==> config.mk <==
export PLATFORM = ihp-sg13g2
export DESIGN_NAME = seg_scan_display
export DESIGN_NICKNAME = d
export VERILOG_FILES = /design/src/rtl/elevator_disp_pkg.sv /design/src/rtl/seg_hex_decode.sv /design/src/rtl/seg_scan_display.sv
export SDC_FILE = /design/constraint.sdc
export NUM_CORES = 1
export LEC_CHECK = 0
export BUFFER_PORTS_ARGS = -buffer_cell sg13g2_buf_4
export CORE_MARGIN = 25
export CORE_UTILIZATION = 53
export DETAILED_ROUTE_END_ITERATION = 6
export PLACE_DENSITY = 0.86
export SETUP_SLACK_MARGIN = 0.5
export SKIP_CTS_REPAIR_TIMING = 1
export SYNTH_ARGS = -nofsm -noshare
export SYNTH_HDL_FRONTEND = slang
export SYNTH_SLANG_ARGS = --single-unit
==> constraint.sdc <==
create_clock -name ck -period 1.9 [get_ports ck]
set_input_delay 0.095 -clock ck [delete_from_list [all_inputs] [get_ports ck]]
set_output_delay 0.095 -clock ck [all_outputs]
set_load 0.1 [all_outputs]
==> src/rtl/elevator_disp_pkg.sv <==
// Shared constants for the multiplexed seven-segment display.
// Glyphs are active-low and ordered {g,f,e,d,c,b,a}.
package elevator_disp_pkg;

  typedef logic [6:0] glyph_t;

  localparam logic [7:0] SEG_OFF = 8'hFF;

  localparam glyph_t GLYPH_0 = 7'h40;
  localparam glyph_t GLYPH_1 = 7'h79;
  localparam glyph_t GLYPH_2 = 7'h24;
  localparam glyph_t GLYPH_3 = 7'h30;
  localparam glyph_t GLYPH_4 = 7'h19;
  localparam glyph_t GLYPH_5 = 7'h12;
  localparam glyph_t GLYPH_6 = 7'h02;
  localparam glyph_t GLYPH_7 = 7'h78;
  localparam glyph_t GLYPH_8 = 7'h00;
  localparam glyph_t GLYPH_9 = 7'h10;
  localparam glyph_t GLYPH_A = 7'h08;
  localparam glyph_t GLYPH_B = 7'h03;
  localparam glyph_t GLYPH_C = 7'h46;
  localparam glyph_t GLYPH_D = 7'h21;
  localparam glyph_t GLYPH_E = 7'h06;
  localparam glyph_t GLYPH_F = 7'h0E;

endpackage

==> src/rtl/seg_hex_decode.sv <==
// Combinational hex nibble to active-low seven-segment glyph lookup.
module seg_hex_decode
  import elevator_disp_pkg::*;
(
  input  logic [3:0] nibble,
  output logic [6:0] glyph
);

  // Map each hex value onto its segment pattern.
  always_comb begin
    glyph = GLYPH_0;
    unique case (nibble)
      4'h0: glyph = GLYPH_0;
      4'h1: glyph = GLYPH_1;
      4'h2: glyph = GLYPH_2;
      4'h3: glyph = GLYPH_3;
      4'h4: glyph = GLYPH_4;
      4'h5: glyph = GLYPH_5;
      4'h6: glyph = GLYPH_6;
      4'h7: glyph = GLYPH_7;
      4'h8: glyph = GLYPH_8;
      4'h9: glyph = GLYPH_9;
      4'hA: glyph = GLYPH_A;
      4'hB: glyph = GLYPH_B;
      4'hC: glyph = GLYPH_C;
      4'hD: glyph = GLYPH_D;
      4'hE: glyph = GLYPH_E;
      4'hF: glyph = GLYPH_F;
      default: glyph = GLYPH_0;
    endcase
  end

endmodule

==> src/rtl/seg_scan_display.sv <==
// Time-multiplexed seven-segment scanner. Inputs are snapshotted once per
// frame so a frame never shows a mix of old and new values, and the
// anode/cathode outputs are registered so they move together with scan_idx.
module seg_scan_display
  import elevator_disp_pkg::*;
#(
  parameter int NUM_DIGITS   = 8,
  parameter int REFRESH_DIV  = 100000,
  parameter int BLINK_FRAMES = 64
) (
  input  logic                    ck,
  input  logic                    rst_n,
  input  logic [4*NUM_DIGITS-1:0] digits,
  input  logic [NUM_DIGITS-1:0]   dp,
  input  logic [NUM_DIGITS-1:0]   blank,
  input  logic [NUM_DIGITS-1:0]   blink,
  output logic [7:0]              seg,
  output logic [NUM_DIGITS-1:0]   an,
  output logic [2:0]              scan_idx,
  output logic                    frame_start
);

  localparam int PRE_W = (REFRESH_DIV > 1) ? $clog2(REFRESH_DIV) : 1;
  localparam int FRM_W = (BLINK_FRAMES > 1) ? $clog2(BLINK_FRAMES) : 1;
  localparam logic [PRE_W-1:0] PRE_LAST = PRE_W'(REFRESH_DIV - 1);
  localparam logic [FRM_W-1:0] FRM_LAST = FRM_W'(BLINK_FRAMES - 1);
  localparam logic [2:0]       IDX_LAST = 3'(NUM_DIGITS - 1);

  logic [PRE_W-1:0]        pre_q, pre_d;
  logic [2:0]              scan_idx_q, scan_idx_d;
  logic [FRM_W-1:0]        frame_q, frame_d;
  logic                    phase_q, phase_d;
  logic                    frame_start_q, frame_start_d;
  logic [NUM_DIGITS-1:0]   an_q, an_d;
  logic [7:0]              seg_q, seg_d;
  logic [4*NUM_DIGITS-1:0] sh_digits_q, sh_digits_d;
  logic [NUM_DIGITS-1:0]   sh_dp_q, sh_dp_d;
  logic [NUM_DIGITS-1:0]   sh_blank_q, sh_blank_d;
  logic [NUM_DIGITS-1:0]   sh_blink_q, sh_blink_d;

  logic                    tick;
  logic                    wrap;
  logic [3:0]              cur_nibble;
  logic                    cur_dp;
  logic                    cur_blank;
  logic                    cur_blink;
  logic                    cur_dark;
  logic [NUM_DIGITS-1:0]   cur_sel;
  logic [6:0]              glyph;

  // Prescaler, slot index, frame snapshot and blink phase bookkeeping.
  always_comb begin
    tick          = (pre_q == PRE_LAST);
    wrap          = tick && (scan_idx_q == IDX_LAST);
    pre_d         = tick ? '0 : pre_q + PRE_W'(1);
    scan_idx_d    = scan_idx_q;
    frame_d       = frame_q;
    phase_d       = phase_q;
    frame_start_d = wrap;
    sh_digits_d   = sh_digits_q;
    sh_dp_d       = sh_dp_q;
    sh_blank_d    = sh_blank_q;
    sh_blink_d    = sh_blink_q;
    if (tick) begin
      scan_idx_d = wrap ? 3'd0 : scan_idx_q + 3'd1;
    end
    if (wrap) begin
      sh_digits_d = digits;
      sh_dp_d     = dp;
      sh_blank_d  = blank;
      sh_blink_d  = blink;
      if (frame_q == FRM_LAST) begin
        frame_d = '0;
        phase_d = ~phase_q;
      end else begin
        frame_d = frame_q + FRM_W'(1);
      end
    end
  end

  // Pick the attributes of the slot being entered, using the post-capture shadows.
  always_comb begin
    cur_nibble = 4'h0;
    cur_dp     = 1'b0;
    cur_blank  = 1'b0;
    cur_blink  = 1'b0;
    cur_sel    = '0;
    for (int i = 0; i < NUM_DIGITS; i++) begin
      if (scan_idx_d == 3'(i)) begin
        cur_nibble = sh_digits_d[4*i +: 4];
        cur_dp     = sh_dp_d[i];
        cur_blank  = sh_blank_d[i];
        cur_blink  = sh_blink_d[i];
        cur_sel[i] = 1'b1;
      end
    end
    cur_dark = cur_blank | (cur_blink & phase_d);
  end

  seg_hex_decode u_hex_decode (
    .nibble (cur_nibble),
    .glyph  (glyph)
  );

  // Next anode/cathode drive, refreshed only when the slot changes.
  always_comb begin
    an_d  = an_q;
    seg_d = seg_q;
    if (tick) begin
      if (cur_dark) begin
        an_d  = '1;
        seg_d = SEG_OFF;
      end else begin
        an_d  = ~cur_sel;
        seg_d = {~cur_dp, glyph};
      end
    end
  end

  // State registers; reset leaves the display dark until the first snapshot.
  always_ff @(posedge ck) begin
    if (!rst_n) begin
      pre_q         <= '0;
      scan_idx_q    <= 3'd0;
      frame_q       <= '0;
      phase_q       <= 1'b0;
      frame_start_q <= 1'b0;
      an_q          <= '1;
      seg_q         <= SEG_OFF;
      sh_digits_q   <= '0;
      sh_dp_q       <= '0;
      sh_blank_q    <= '1;
      sh_blink_q    <= '0;
    end else begin
      pre_q         <= pre_d;
      scan_idx_q    <= scan_idx_d;
      frame_q       <= frame_d;
      phase_q       <= phase_d;
      frame_start_q <= frame_start_d;
      an_q          <= an_d;
      seg_q         <= seg_d;
      sh_digits_q   <= sh_digits_d;
      sh_dp_q       <= sh_dp_d;
      sh_blank_q    <= sh_blank_d;
      sh_blink_q    <= sh_blink_d;
    end
  end

  assign seg         = seg_q;
  assign an          = an_q;
  assign scan_idx    = scan_idx_q;
  assign frame_start = frame_start_q;

endmodule
==> summary.md, run 1 <==
| Metric | Value |
|---|---|
| DP Cell Count | `869` |
| Number of max-fanout violations in the final report | `1` |
| Worst Path Class, Setup | `reg -> reg` |
| Growth of design area from synthesis to finish | `52.5%` |
| Core footprint | `18,900 µm²` |
| Htree depth | `4` |
| Count of filler cells inserted in the layout | `548` |
| Height of the die | `189 µm` |
| Post-synth top flop | `sg13g2_dfrbpq_1` |
| Area enclosed by the die boundary | `between 30,000 and 40,000 µm²` |
| Number of DRC markers after the initial detailed-route iteration | `between 600 and 700` |
| Routed Wire Length | `32,500 µm` |
| Critical path capture point type | `register` |
| Share of final-layout standard cells stronger than drive strength 1 | `a little under a third` |
| Number of search-and-repair iterations in the first detailed-routing pass | `5` |
| Initial Utilization | `a little over half` |
| Standard-cell rows | `36` |
| DRT Metal2 WL | `approximately 16,000 µm` |
| Setup repair after global routing missed its margin | `true` |
| Routed length on Metal4 | `about 4600 µm` |
| Post-DR vias/cell | `6.68` |
| Cells after synthesis | `roughly 650` |
| Number of distinct library cell variants in the gate-level netlist after synthesis | `40` |
| Ranking of synthesized cells by area | `sg13g2_dfrbpq_1 47%, sg13g2_nand2_1 9.9%, sg13g2_a21oi_1 6.1%, sg13g2_nor2_1 2.8%, sg13g2_a22oi_1 2.6%` |
| Commonest cells in the synthesized netlist | `140 x sg13g2_nand2_1, 99 x sg13g2_dfrbpq_1, 69 x sg13g2_a21oi_1, 39 x sg13g2_nor2_1, 28 x sg13g2_buf_1` |
| Clock latency on the worst-skew pair | `around 300 ps` |
| Violated checks | `fanout limit, setup timing` |
| Number of buffers created by CTS | `17` |
| Maximum achievable frequency | `480 MHz` |
| Portion of synthesized cell area occupied by the leading cell type | `a little under half` |
| Tightest slew margin relative to the limit | `just under 90%` |
| Final weighted congestion in routability-driven placement | `about 0.56` |
| Number of warnings printed during yosys synthesis | `1` |
| Total Metal3 wirelength after detailed routing | `12,000 µm` |
| Run status | `finished, violations left` |
| Final Instance Area | `around 16,000 µm²` |
| PD cells | `316 nW/µm²` |
| Post-synthesis sequential area ratio | `47.2%` |
| Boundary pin count | `between 70 and 80` |
| Part of the total power dissipated in combinational logic | `around 4.4%` |
| Worst reg2reg path endpoint | `seg[1]$_SDFFE_PN1P_` |
| Switching power | `~0.00079 W` |
| Flip-flop and latch count after synthesis | `99` |
| Min Clock Period, post-route | `roughly 2100 ps` |
| Worst reg2reg path startpoint | `pre_q[1]$_SDFF_PP0_` |
| Transition time of the tightest slew-check pin | `between 300 and 400 ps` |
| Summed negative setup slack over all endpoints | `-1450 ps` |
| Cell-internal power | `between 0.004 and 0.005 W` |
| Arrival time at the worst endpoint | `2260 ps` |
| Sequential cell fraction of total power | `approximately 56%` |
| Finished Layout Cells | `1,017` |
| Worst reg2reg path depth | `10` |
| Diodes inserted | `0` |
| Tap Count | `0` |
| Kind of start point of the critical path | `register` |
| Via count | `approximately 6,800` |
| Netlist area before placement | `10,300 µm²` |
| Endpoint required time on the critical path | `roughly 2100 ps` |
| Worst setup slack for register-to-register paths | `-190 ps` |
| Max-slew violations | `0` |
| Net switching fraction of the power | `15.8%` |
| Finish-stage setup viols | `16` |
| Horizontal die dimension | `about 190 µm` |
| WL/cell | `32.0 µm` |
| Number of antenna violations at the first check in global routing | `0` |
| Source of the critical timing path | `pre_q[1]$_SDFF_PP0_` |
| Antenna violation net count after detailed routing | `0` |
| Number of nets in the finished design | `between 1,000 and 1,500` |
| Post-Route Hold Slack | `11.4 ps` |
| End point of the critical path | `seg[1]$_SDFFE_PN1P_` |
| Leakage power total | `approximately 370 nW` |
| Final number of hold-violating endpoints | `0` |
| Number of global-route vias before repair | `around 5,400` |
| TritonCTS clock tree | `built` |
| Post-synthesis cell type with the largest combined area | `sg13g2_dfrbpq_1` |
| Maximum number of pins on one net before global-route repair | `17` |
| Clk buf depth | `2` |
| Max-capacitance violation count | `0` |
| Class of the tightest hold or removal check | `in -> reg` |
| Sinks on Clock Net | `99` |
| Placed instance area | `between 10,000 and 15,000 µm²` |
| Maximum clock skew at final layout | `around 2.9 ps` |
| DRC violations left | `0` |
| CTS clock-pin slew for the worst setup and hold paths | `30 ps` |
| Clock share of power | `approximately two fifths` |
| First-pass GRT wire length | `35,600 µm` |
| IO buf count | `77` |
| Peak supply drop | `~16 mV` |
| Largest driver fanout on the critical path | `6` |
| Most common cell in the netlist | `sg13g2_nand2_1` |
| Avg Inst Size Synth | `about 16 µm²` |
| Clk Tree Root Cell | `sg13g2_buf_8` |
| Worst setup slack after layout | `-185 ps` |
| Sum of overflow across all layers after global routing | `0` |
| Post-DP HPWL | `between 15,000 and 20,000 µm` |
| All-layer global routing usage | `about 8.6%` |
| Total power of the final layout | `roughly 0.005 W` |
| Share of the clock period used by the worst path after layout | `110%` |
==> how the worst min path moves through the flow <==
| stage | start | end | slack, ps | depth (start not counted) |
|---|---|---|---|---|
| final | blank[2] | sh_blank_q[2]$_SDFF_PN1_ | 10 | 3 |
| after global routing | blank[2] | sh_blank_q[2]$_SDFF_PN1_ | 4 | 3 |
| after CTS | dp[2] | sh_dp_q[2]$_SDFF_PN0_ | -50 | 3 |
| after detailed placement | digits[7] | sh_digits_q[7]$_SDFF_PN0_ | 280 | 3 |
| after global placement | digits[24] | sh_digits_q[24]$_SDFF_PN0_ | 270 | 3 |
| after floorplan | dp[0] | sh_dp_q[0]$_SDFF_PN0_ | 200 | 2 |
==> cell usage in the layout, fill, tap and decap left out, drive strengths merged, types with 8 or more instances in the layout <==
cell,Yosys,final
a21oi,71,71
a221oi,8,8
a22oi,25,25
and2,16,16
and3,12,12
and4,15,15
buf,53,252
dfrbpq,99,99
dlygate4sd3,0,53
inv,27,40
mux2,11,11
nand2,142,142
nand3,23,23
nand4,18,18
nor2,44,44
nor2b,11,11
o21ai,26,26
tiehi,1,99
xnor2,11,11
xor2,14,14
==> kinds of logic after synthesis <==
logic type	synth area share, %
other	0.0707
xor gates and xnor gates	3.53
DFF	47.2
buffers and inverters	6.89
muxes	3.46
AOI/OAI and AO/OA	13.1
and+or+nand+nor	25.8
==> sequential cells by signal, indices dropped and copies added, names as in the netlist <==
signal and cells:
an 8, frame_q 6, frame_start 1, phase_q 1, pre_q 17, scan_idx 3, seg 8, sh_blank_q 7
sh_blink_q 8, sh_digits_q 32, sh_dp_q 8
==> worst max-delay path: stages (launching register included) <==
cell	delay, ps
sg13g2_dfrbpq_2	200
sg13g2_and4_1	200
sg13g2_nand4_1	180
sg13g2_buf_2	170
sg13g2_o21ai_1	230
sg13g2_a221oi_1	210
sg13g2_or4_1	290
sg13g2_nor3_2	170
sg13g2_xnor2_1	130
sg13g2_a221oi_1	90
sg13g2_a21oi_1	80
==> metal layers <==
layer | vias up | share of wire [%] | track usage (%)
Metal1 | 2950 | - | -
Metal2 | 3113 | 48 | 22.5
Metal3 | 684 | 37 | 12.3
Metal4 | 47 | 14 | 0.703
Metal5 | - | 1.0 | 0
==> metrics by stage <==
| step | setup WS, ps | util (%) |
|---|---|---|
| 2_1_floorplan | 177 | - |
| 4_1_cts | -77.2 | 69.6 |
| 3_3_place_gp | 66.7 | 65.2 |
| 3_5_place_dp | -40.6 | 65.2 |
| 5_1_grt | -249 | 83.0 |
| 6_report | -185 | 83.0 |
==> cell type report <==
class / instances / area (µm²) / area share (%)
Clock buffer: 19 / 764 / 4.88
Clock inverter: 13 / 70.8 / 0.452
Inverter: 27 / 152 / 0.973
Multi-Input combinational cell: 474 / 5280 / 33.7
Sequential cell: 99 / 4860 / 31.0
Tie cell: 99 / 719 / 4.59
Timing Repair Buffer: 286 / 3820 / 24.4
==> power by group through the flow <==
stage	combinational, W	clock, W	sequential [W]
4_1_cts	0.000118	0.00196	0.00276
3_5_place_dp	0.000117	0	0.00279
5_1_grt	0.000229	0.00207	0.00276
6_report	0.000216	0.00198	0.00276
2_1_floorplan	0.0000392	0	0.00279
3_3_place_gp	0.000115	0	0.00278
No activity file was read; power rests on OpenSTA's default activity.
==> inputs of run 2 (changes only) <==
--- a/config.mk
+++ b/config.mk
@@ -6,8 +6,8 @@
 export NUM_CORES = 1
 export LEC_CHECK = 0
 export BUFFER_PORTS_ARGS = -buffer_cell sg13g2_buf_4
-export CORE_MARGIN = 25
 export CORE_UTILIZATION = 53
+export CTS_CLUSTER_SIZE = 6
 export DETAILED_ROUTE_END_ITERATION = 6
 export PLACE_DENSITY = 0.86
 export SETUP_SLACK_MARGIN = 0.5
==> summary.md, run 2 (synthesized netlist as in run 1, its figures left out) <==
| Metric | Value |
|---|---|
| Run status | `finished, violations left` |
| Violated checks | `fanout limit, setup timing` |
| First-pass GRT wire length | `34,700 µm (-2.7%)` |
| Number of DRC markers after the initial detailed-route iteration | `767 (+22%)` |
| Cell-internal power | `0.00416 W (-0.28%)` |
| Antenna violation net count after detailed routing | `0 (unchanged)` |
| Final number of hold-violating endpoints | `0 (unchanged)` |
| Boundary pin count | `78 (unchanged)` |
| Transition time of the tightest slew-check pin | `363 ps (+38.5 ps)` |
| Number of max-fanout violations in the final report | `1 (unchanged)` |
| Height of the die | `174 µm (-7.9%)` |
| Sinks on Clock Net | `99 (unchanged)` |
| Largest register by flop count | `sh_digits_q` |
| Core footprint | `18,900 µm² (unchanged)` |
| Max-slew violations | `0 (unchanged)` |
| CTS clock-pin slew for the worst setup and hold paths | `30 ps (about the same)` |
| Sequential cell fraction of total power | `55.8% (about the same)` |
| Global Route Metal3 Usage | `13.9% (+1.6 points)` |
| Number of antenna violations at the first check in global routing | `0 (unchanged)` |
| Maximum number of pins on one net before global-route repair | `17 (unchanged)` |
| Share of the clock period used by the worst path after layout | `110% (+0.20 points)` |
| Stage delay of the slowest cell on the critical path | `220 ps (-70 ps)` |
| Post-Route Hold Slack | `20.3 ps (+8.94 ps)` |
| Worst Path Class, Setup | `reg -> reg` |
| Metal2 track utilization from global routing | `26.7% (+4.2 points)` |
| Post-layout util | `82.5% (-0.47 points)` |
| Critical-path cell with the highest stage delay | `sg13g2_dfrbpq_1` |
| Sum of overflow across all layers after global routing | `0 (unchanged)` |
| Worst setup slack for register-to-register paths | `-190 ps (about the same)` |
| Number of nets in the finished design | `1,057 (-0.47%)` |
| Largest register FFs | `32 (unchanged)` |
| Post-DR vias/cell | `6.79 (+1.7%)` |
| PD cells | `318 nW/µm² (+0.33%)` |
| CP cell instances | `and4_1, nand4_1, buf_2, buf_1, nor4_2, buf_1, buf_8, nand2_1, nand4_1, buf_4, buf_2, a21oi_1, o21ai_1, a22oi_1` |
| Max-capacitance violation count | `0 (unchanged)` |
| Maximum achievable frequency | `479 MHz (-0.19%)` |
| Switching power | `0.000785 W (about the same)` |
| Leakage power total | `379 nW (+1.1%)` |
| Summed negative setup slack over all endpoints | `-2660 ps (-1200 ps)` |
| Clk Tree Root Cell | `sg13g2_buf_8` |
| Htree depth | `4 (unchanged)` |
| Number of buffers created by CTS | `17 (unchanged)` |
| Tightest slew margin relative to the limit | `85.5% (-1.5 points)` |
| Area used by multi-input combinational logic | `5210 µm² (-1.3%)` |
| Initial Utilization | `54.4% (unchanged)` |
| Sequential cell area in the final layout | `4860 µm² (unchanged)` |
| Leading registers by flop count | `sh_digits_q: 32 flops, pre_q: 17 flops` |
| Count of filler cells inserted in the layout | `561 (+2.4%)` |
| DP Cell Count | `864 (-0.58%)` |
| Post-DP HPWL | `17,500 µm (-4.4%)` |
| All-layer global routing usage | `9.93% (+1.4 points)` |
| Largest driver fanout on the critical path | `6 (unchanged)` |
| Via count | `6,859 (+0.96%)` |
| Part of the total power dissipated in combinational logic | `4.5% (about the same)` |
| Worst setup slack after layout | `-189 ps (-3.87 ps)` |
| Diodes inserted | `0 (unchanged)` |
| Horizontal die dimension | `174 µm (-7.9%)` |
| Number of global-route vias before repair | `5,320 (-1.4%)` |
| Routed Wire Length | `32,400 µm (-0.35%)` |
| Peak supply drop | `4.83 mV (-70%)` |
| Setup repair after global routing missed its margin | `true` |
| Worst reg2reg path depth | `14 (+4)` |
| WL/cell | `32.1 µm (+0.34%)` |
| Min Clock Period, post-route | `2090 ps (+3.87 ps)` |
| Number of search-and-repair iterations in the first detailed-routing pass | `5 (unchanged)` |
| Tap Count | `0 (unchanged)` |
| Share of final-layout standard cells stronger than drive strength 1 | `28.1% (-2.2 points)` |
| Finish-stage setup viols | `27 (+11)` |
| Kind of start point of the critical path | `register` |
| Busiest grt layer | `Metal2` |
| Standard-cell rows | `36 (unchanged)` |
| Class of the tightest hold or removal check | `in -> reg` |
| Clk buf depth | `2 (unchanged)` |
| Final weighted congestion in routability-driven placement | `0.517 (-7.5%)` |
| Highest-count cells in the layout ignoring fill and taps | `106 x sg13g2_buf_1, 99 x sg13g2_tiehi, 93 x sg13g2_dfrbpq_1` |
| Growth of design area from synthesis to finish | `51.6%` |
| Placed instance area | `12,200 µm² (-0.52%)` |
| Final Instance Area | `15,600 µm² (-0.57%)` |
| DRC violations left | `0 (unchanged)` |
| Maximum clock skew at final layout | `6.12 ps (+3.19 ps)` |
| Endpoint required time on the critical path | `2070 ps (about the same)` |
| Clock latency on the worst-skew pair | `300 ps (about the same)` |
| Global-route track usage on Metal4 | `0.761% (+0.058 points)` |
| Arrival time at the worst endpoint | `2260 ps (about the same)` |
| Critical path capture point type | `register` |
| TritonCTS clock tree | `built` |
| Net switching fraction of the power | `15.9% (+0.038 points)` |
| Finished Layout Cells | `1,010 (-0.69%)` |
| Area enclosed by the die boundary | `30,400 µm² (-15%)` |
| Worst hold path depth | `3 (unchanged)` |
| Most common cell after layout, fill and taps aside | `sg13g2_buf_1` |
| IO buf count | `77 (unchanged)` |
| Clock share of power | `39.7% (-0.3 points)` |
run 2: metal layers:
metal   vias up  wire [µm]
Metal1     2927          -
Metal2     3191      15700
Metal3      687      12100
Metal4       54       4340
Metal5        -        245
run 2: power groups by stage:
stage	Sequential (W)	Combinational (W)	Clock, W
floorplan	0.00279	0.0000392	0
global placement	0.00279	0.000115	0
detailed placement	0.00279	0.000117	0
CTS	0.00276	0.000118	0.00195
global route	0.00276	0.000234	0.00205
finish	0.00276	0.000221	0.00197
run 2: cell type report:
type                    count  share of cell area [%]
flip-flops and latches     99                    31.2
clock inverters            13                   0.454
tie cells                  99                    4.61
repair buffers            281                    24.5
multi-input cells         474                    33.4
clock buffers              17                    4.81
inverters                  27                   0.978
run 2: worst paths after layout:
path | endpoint | startpoint
worst max register to register | seg[5]$_SDFFE_PN1P_ | pre_q[3]$_SDFF_PP0_
worst min register to register | seg[6]$_SDFFE_PN1P_ | seg[6]$_SDFFE_PN1P_
worst max-delay path | seg[5]$_SDFFE_PN1P_ | pre_q[3]$_SDFF_PP0_
worst min-delay path | sh_blank_q[3]$_SDFF_PN1_ | blank[3]
run 2: worst max-delay path: cells and delay by family (launching register included):
kind            cells  cell delay (ps)
buf+inv             6              730
simple gates        5              700
compound gates      3              310
flops               1              220
run 2: metrics by stage:
stage	setup WS, ps	total power (W)
floorplan	177	0.00282
global placement	50.9	0.00290
detailed placement	-103	0.00290
CTS	-113	0.00483
global route	-305	0.00504
finish	-189	0.00495
==> inputs of run 3 (changes only) <==
--- a/config.mk
+++ b/config.mk
@@ -9,7 +9,7 @@
 export CORE_UTILIZATION = 53
 export CTS_CLUSTER_SIZE = 6
 export DETAILED_ROUTE_END_ITERATION = 6
-export PLACE_DENSITY = 0.86
+export PLACE_DENSITY_LB_ADDON = 0.12
 export SETUP_SLACK_MARGIN = 0.5
 export SKIP_CTS_REPAIR_TIMING = 1
 export SYNTH_ARGS = -nofsm -noshare
==> summary.md, run 3 (synthesized netlist as in run 1, its figures left out) <==
| Metric | Value |
|---|---|
| Run status | `finished, violations left` |
| Violated checks | `hold timing, fanout limit, setup timing` |
| TritonCTS clock tree | `built` |
| Clock latency on the worst-skew pair | `310 ps (about the same)` |
| Routed Wire Length | `24,500 µm (-24%)` |
| Area used by multi-input combinational logic | `4820 µm² (-7.4%)` |
| Finish-stage setup viols | `5 (-81%)` |
| Leading registers by flop count | `sh_digits_q: 32 flops, pre_q: 17 flops` |
| Number of global-route vias before repair | `5,376 (+1.1%)` |
| Number of max-fanout violations in the final report | `1 (unchanged)` |
| Most common cell after layout, fill and taps aside | `sg13g2_nand2_1` |
| Maximum clock skew at final layout | `15.0 ps (+8.89 ps)` |
| Post-DP HPWL | `17,400 µm (-0.38%)` |
| Count of filler cells inserted in the layout | `765 (+36%)` |
| Max-slew violations | `0 (unchanged)` |
| Peak supply drop | `13.7 mV (+180%)` |
| Critical path capture point type | `register` |
| Class of the tightest hold or removal check | `in -> reg` |
| Number of buffers created by CTS | `17 (unchanged)` |
| Number of DRC markers after the initial detailed-route iteration | `438 (-43%)` |
| Number of nets in the finished design | `1,037 (-1.9%)` |
| Number of antenna violations at the first check in global routing | `0 (unchanged)` |
| Clk buf depth | `2 (unchanged)` |
| Worst setup slack after layout | `-29.7 ps (+159 ps)` |
| Post-Route Hold Slack | `-11.5 ps (-31.9 ps)` |
| Initial Utilization | `54.4% (unchanged)` |
| Transition time of the tightest slew-check pin | `397 ps (+34.3 ps)` |
| IO buf count | `77 (unchanged)` |
| Largest driver fanout on the critical path | `7 (+1)` |
| Horizontal die dimension | `174 µm (unchanged)` |
| WL/cell | `24.7 µm (-23%)` |
| Highest-count cells in the layout ignoring fill and taps | `127 x sg13g2_nand2_1, 99 x sg13g2_tiehi, 91 x sg13g2_buf_4` |
| Maximum achievable frequency | `518 MHz (+8.3%)` |
| First-pass GRT wire length | `35,800 µm (+3.1%)` |
| Share of final-layout standard cells stronger than drive strength 1 | `20.2% (-7.9 points)` |
| Maximum number of pins on one net before global-route repair | `17 (unchanged)` |
| Growth of design area from synthesis to finish | `42.7%` |
| Sum of overflow across all layers after global routing | `0 (unchanged)` |
| Largest register by flop count | `sh_digits_q` |
| Via count | `5,726 (-17%)` |
| Arrival time at the worst endpoint | `2090 ps (-170 ps)` |
| Sinks on Clock Net | `99 (unchanged)` |
| Core footprint | `18,900 µm² (unchanged)` |
| Leakage power total | `387 nW (+2.0%)` |
| Tightest slew margin relative to the limit | `84.2% (-1.4 points)` |
| CTS clock-pin slew for the worst setup and hold paths | `30 ps (about the same)` |
| All-layer global routing usage | `10.2% (+0.24 points)` |
| PD cells | `333 nW/µm² (+4.9%)` |
| Antenna violation net count after detailed routing | `0 (unchanged)` |
| Tap Count | `0 (unchanged)` |
| DRC violations left | `0 (unchanged)` |
| Final weighted congestion in routability-driven placement | `0.514 (-0.46%)` |
| Endpoint required time on the critical path | `2060 ps (about the same)` |
| Kind of start point of the critical path | `register` |
| Largest register FFs | `32 (unchanged)` |
| Height of the die | `174 µm (unchanged)` |
| Min Clock Period, post-route | `1930 ps (-159 ps)` |
| Max-capacitance violation count | `0 (unchanged)` |
| Placed instance area | `12,300 µm² (+0.76%)` |
| Sequential cell area in the final layout | `4870 µm² (+0.11%)` |
| Clk Tree Root Cell | `sg13g2_buf_8` |
| Diodes inserted | `0 (unchanged)` |
| Final Instance Area | `14,700 µm² (-5.9%)` |
| Share of the clock period used by the worst path after layout | `102% (-8.4 points)` |
| Post-DR vias/cell | `5.78 (-15%)` |
| Area enclosed by the die boundary | `30,400 µm² (unchanged)` |
| Htree depth | `4 (unchanged)` |
| Total power of the final layout | `0.00488 W (-1.3%)` |
| Number of search-and-repair iterations in the first detailed-routing pass | `4 (-1)` |
| Standard-cell rows | `36 (unchanged)` |
| Setup repair after global routing missed its margin | `true` |
| Final number of hold-violating endpoints | `1 (+1)` |
| Boundary pin count | `78 (unchanged)` |
| Worst Path Class, Setup | `reg -> reg` |
==> run 3: area by class of cell <==
cell class,instances,share of cell area (%)
clock inverters,13,0.483
inverters,27,1.04
repair buffers,261,22.4
flip-flops and latches,99,33.2
tie cells,99,4.90
multi-input cells,474,32.9
clock buffers,17,5.11
==> run 3: worst max-delay path, cell delays in order (launching register included) <==
cell	delay [ps]
sg13g2_dfrbpq_2	200
sg13g2_and4_1	180
sg13g2_buf_2	110
sg13g2_and4_2	260
sg13g2_a21o_1	140
sg13g2_nand4_1	160
sg13g2_buf_1	110
sg13g2_nor4_2	210
sg13g2_buf_2	150
sg13g2_nor2_1	50
sg13g2_a221oi_1	170
sg13g2_a21oi_1	50
==> run 3: final timing paths <==
check	from	end	slack [ps]	depth (start not counted)
min reg2reg	seg[1]$_SDFFE_PN1P_	seg[1]$_SDFFE_PN1P_	290	2
max reg2reg	pre_q[0]$_SDFF_PP0_	seg[1]$_SDFFE_PN1P_	-30	11
max	pre_q[0]$_SDFF_PP0_	seg[1]$_SDFFE_PN1P_	-30	11
min	blank[1]	sh_blank_q[1]$_SDFF_PN1_	-10	3
==> run 3: power by group <==
part	total (W)	internal, W	switching [W]
logic	0.000194	0.000119	0.0000747
clock network	0.00193	0.00128	0.000647
registers	0.00276	0.00276	0.00000335
total	0.00488	0.00416	0.000725
==> run 3: metrics by stage <==
step / TNS (ps) / util (%) / setup WS, ps / cells
2_1_floorplan: 0 / - / 177 / 752
3_3_place_gp: -130 / 65.4 / -46.7 / 869
3_5_place_dp: -575 / 65.4 / -89.9 / 869
4_1_cts: -901 / 69.7 / -121 / 899
5_1_grt: -2140 / 77.6 / -179 / 990
6_report: -62.8 / 77.6 / -29.7 / 990
==> run 3: routing by layer <==
metal / track usage (%) / routed length [µm] / vias up
Metal1: - / - / 2889
Metal2: 27.2 / 13400 / 2617
Metal3: 14.7 / 9660 / 218
Metal4: 0.209 / 1450 / 2
Metal5: 0 / 1 / -
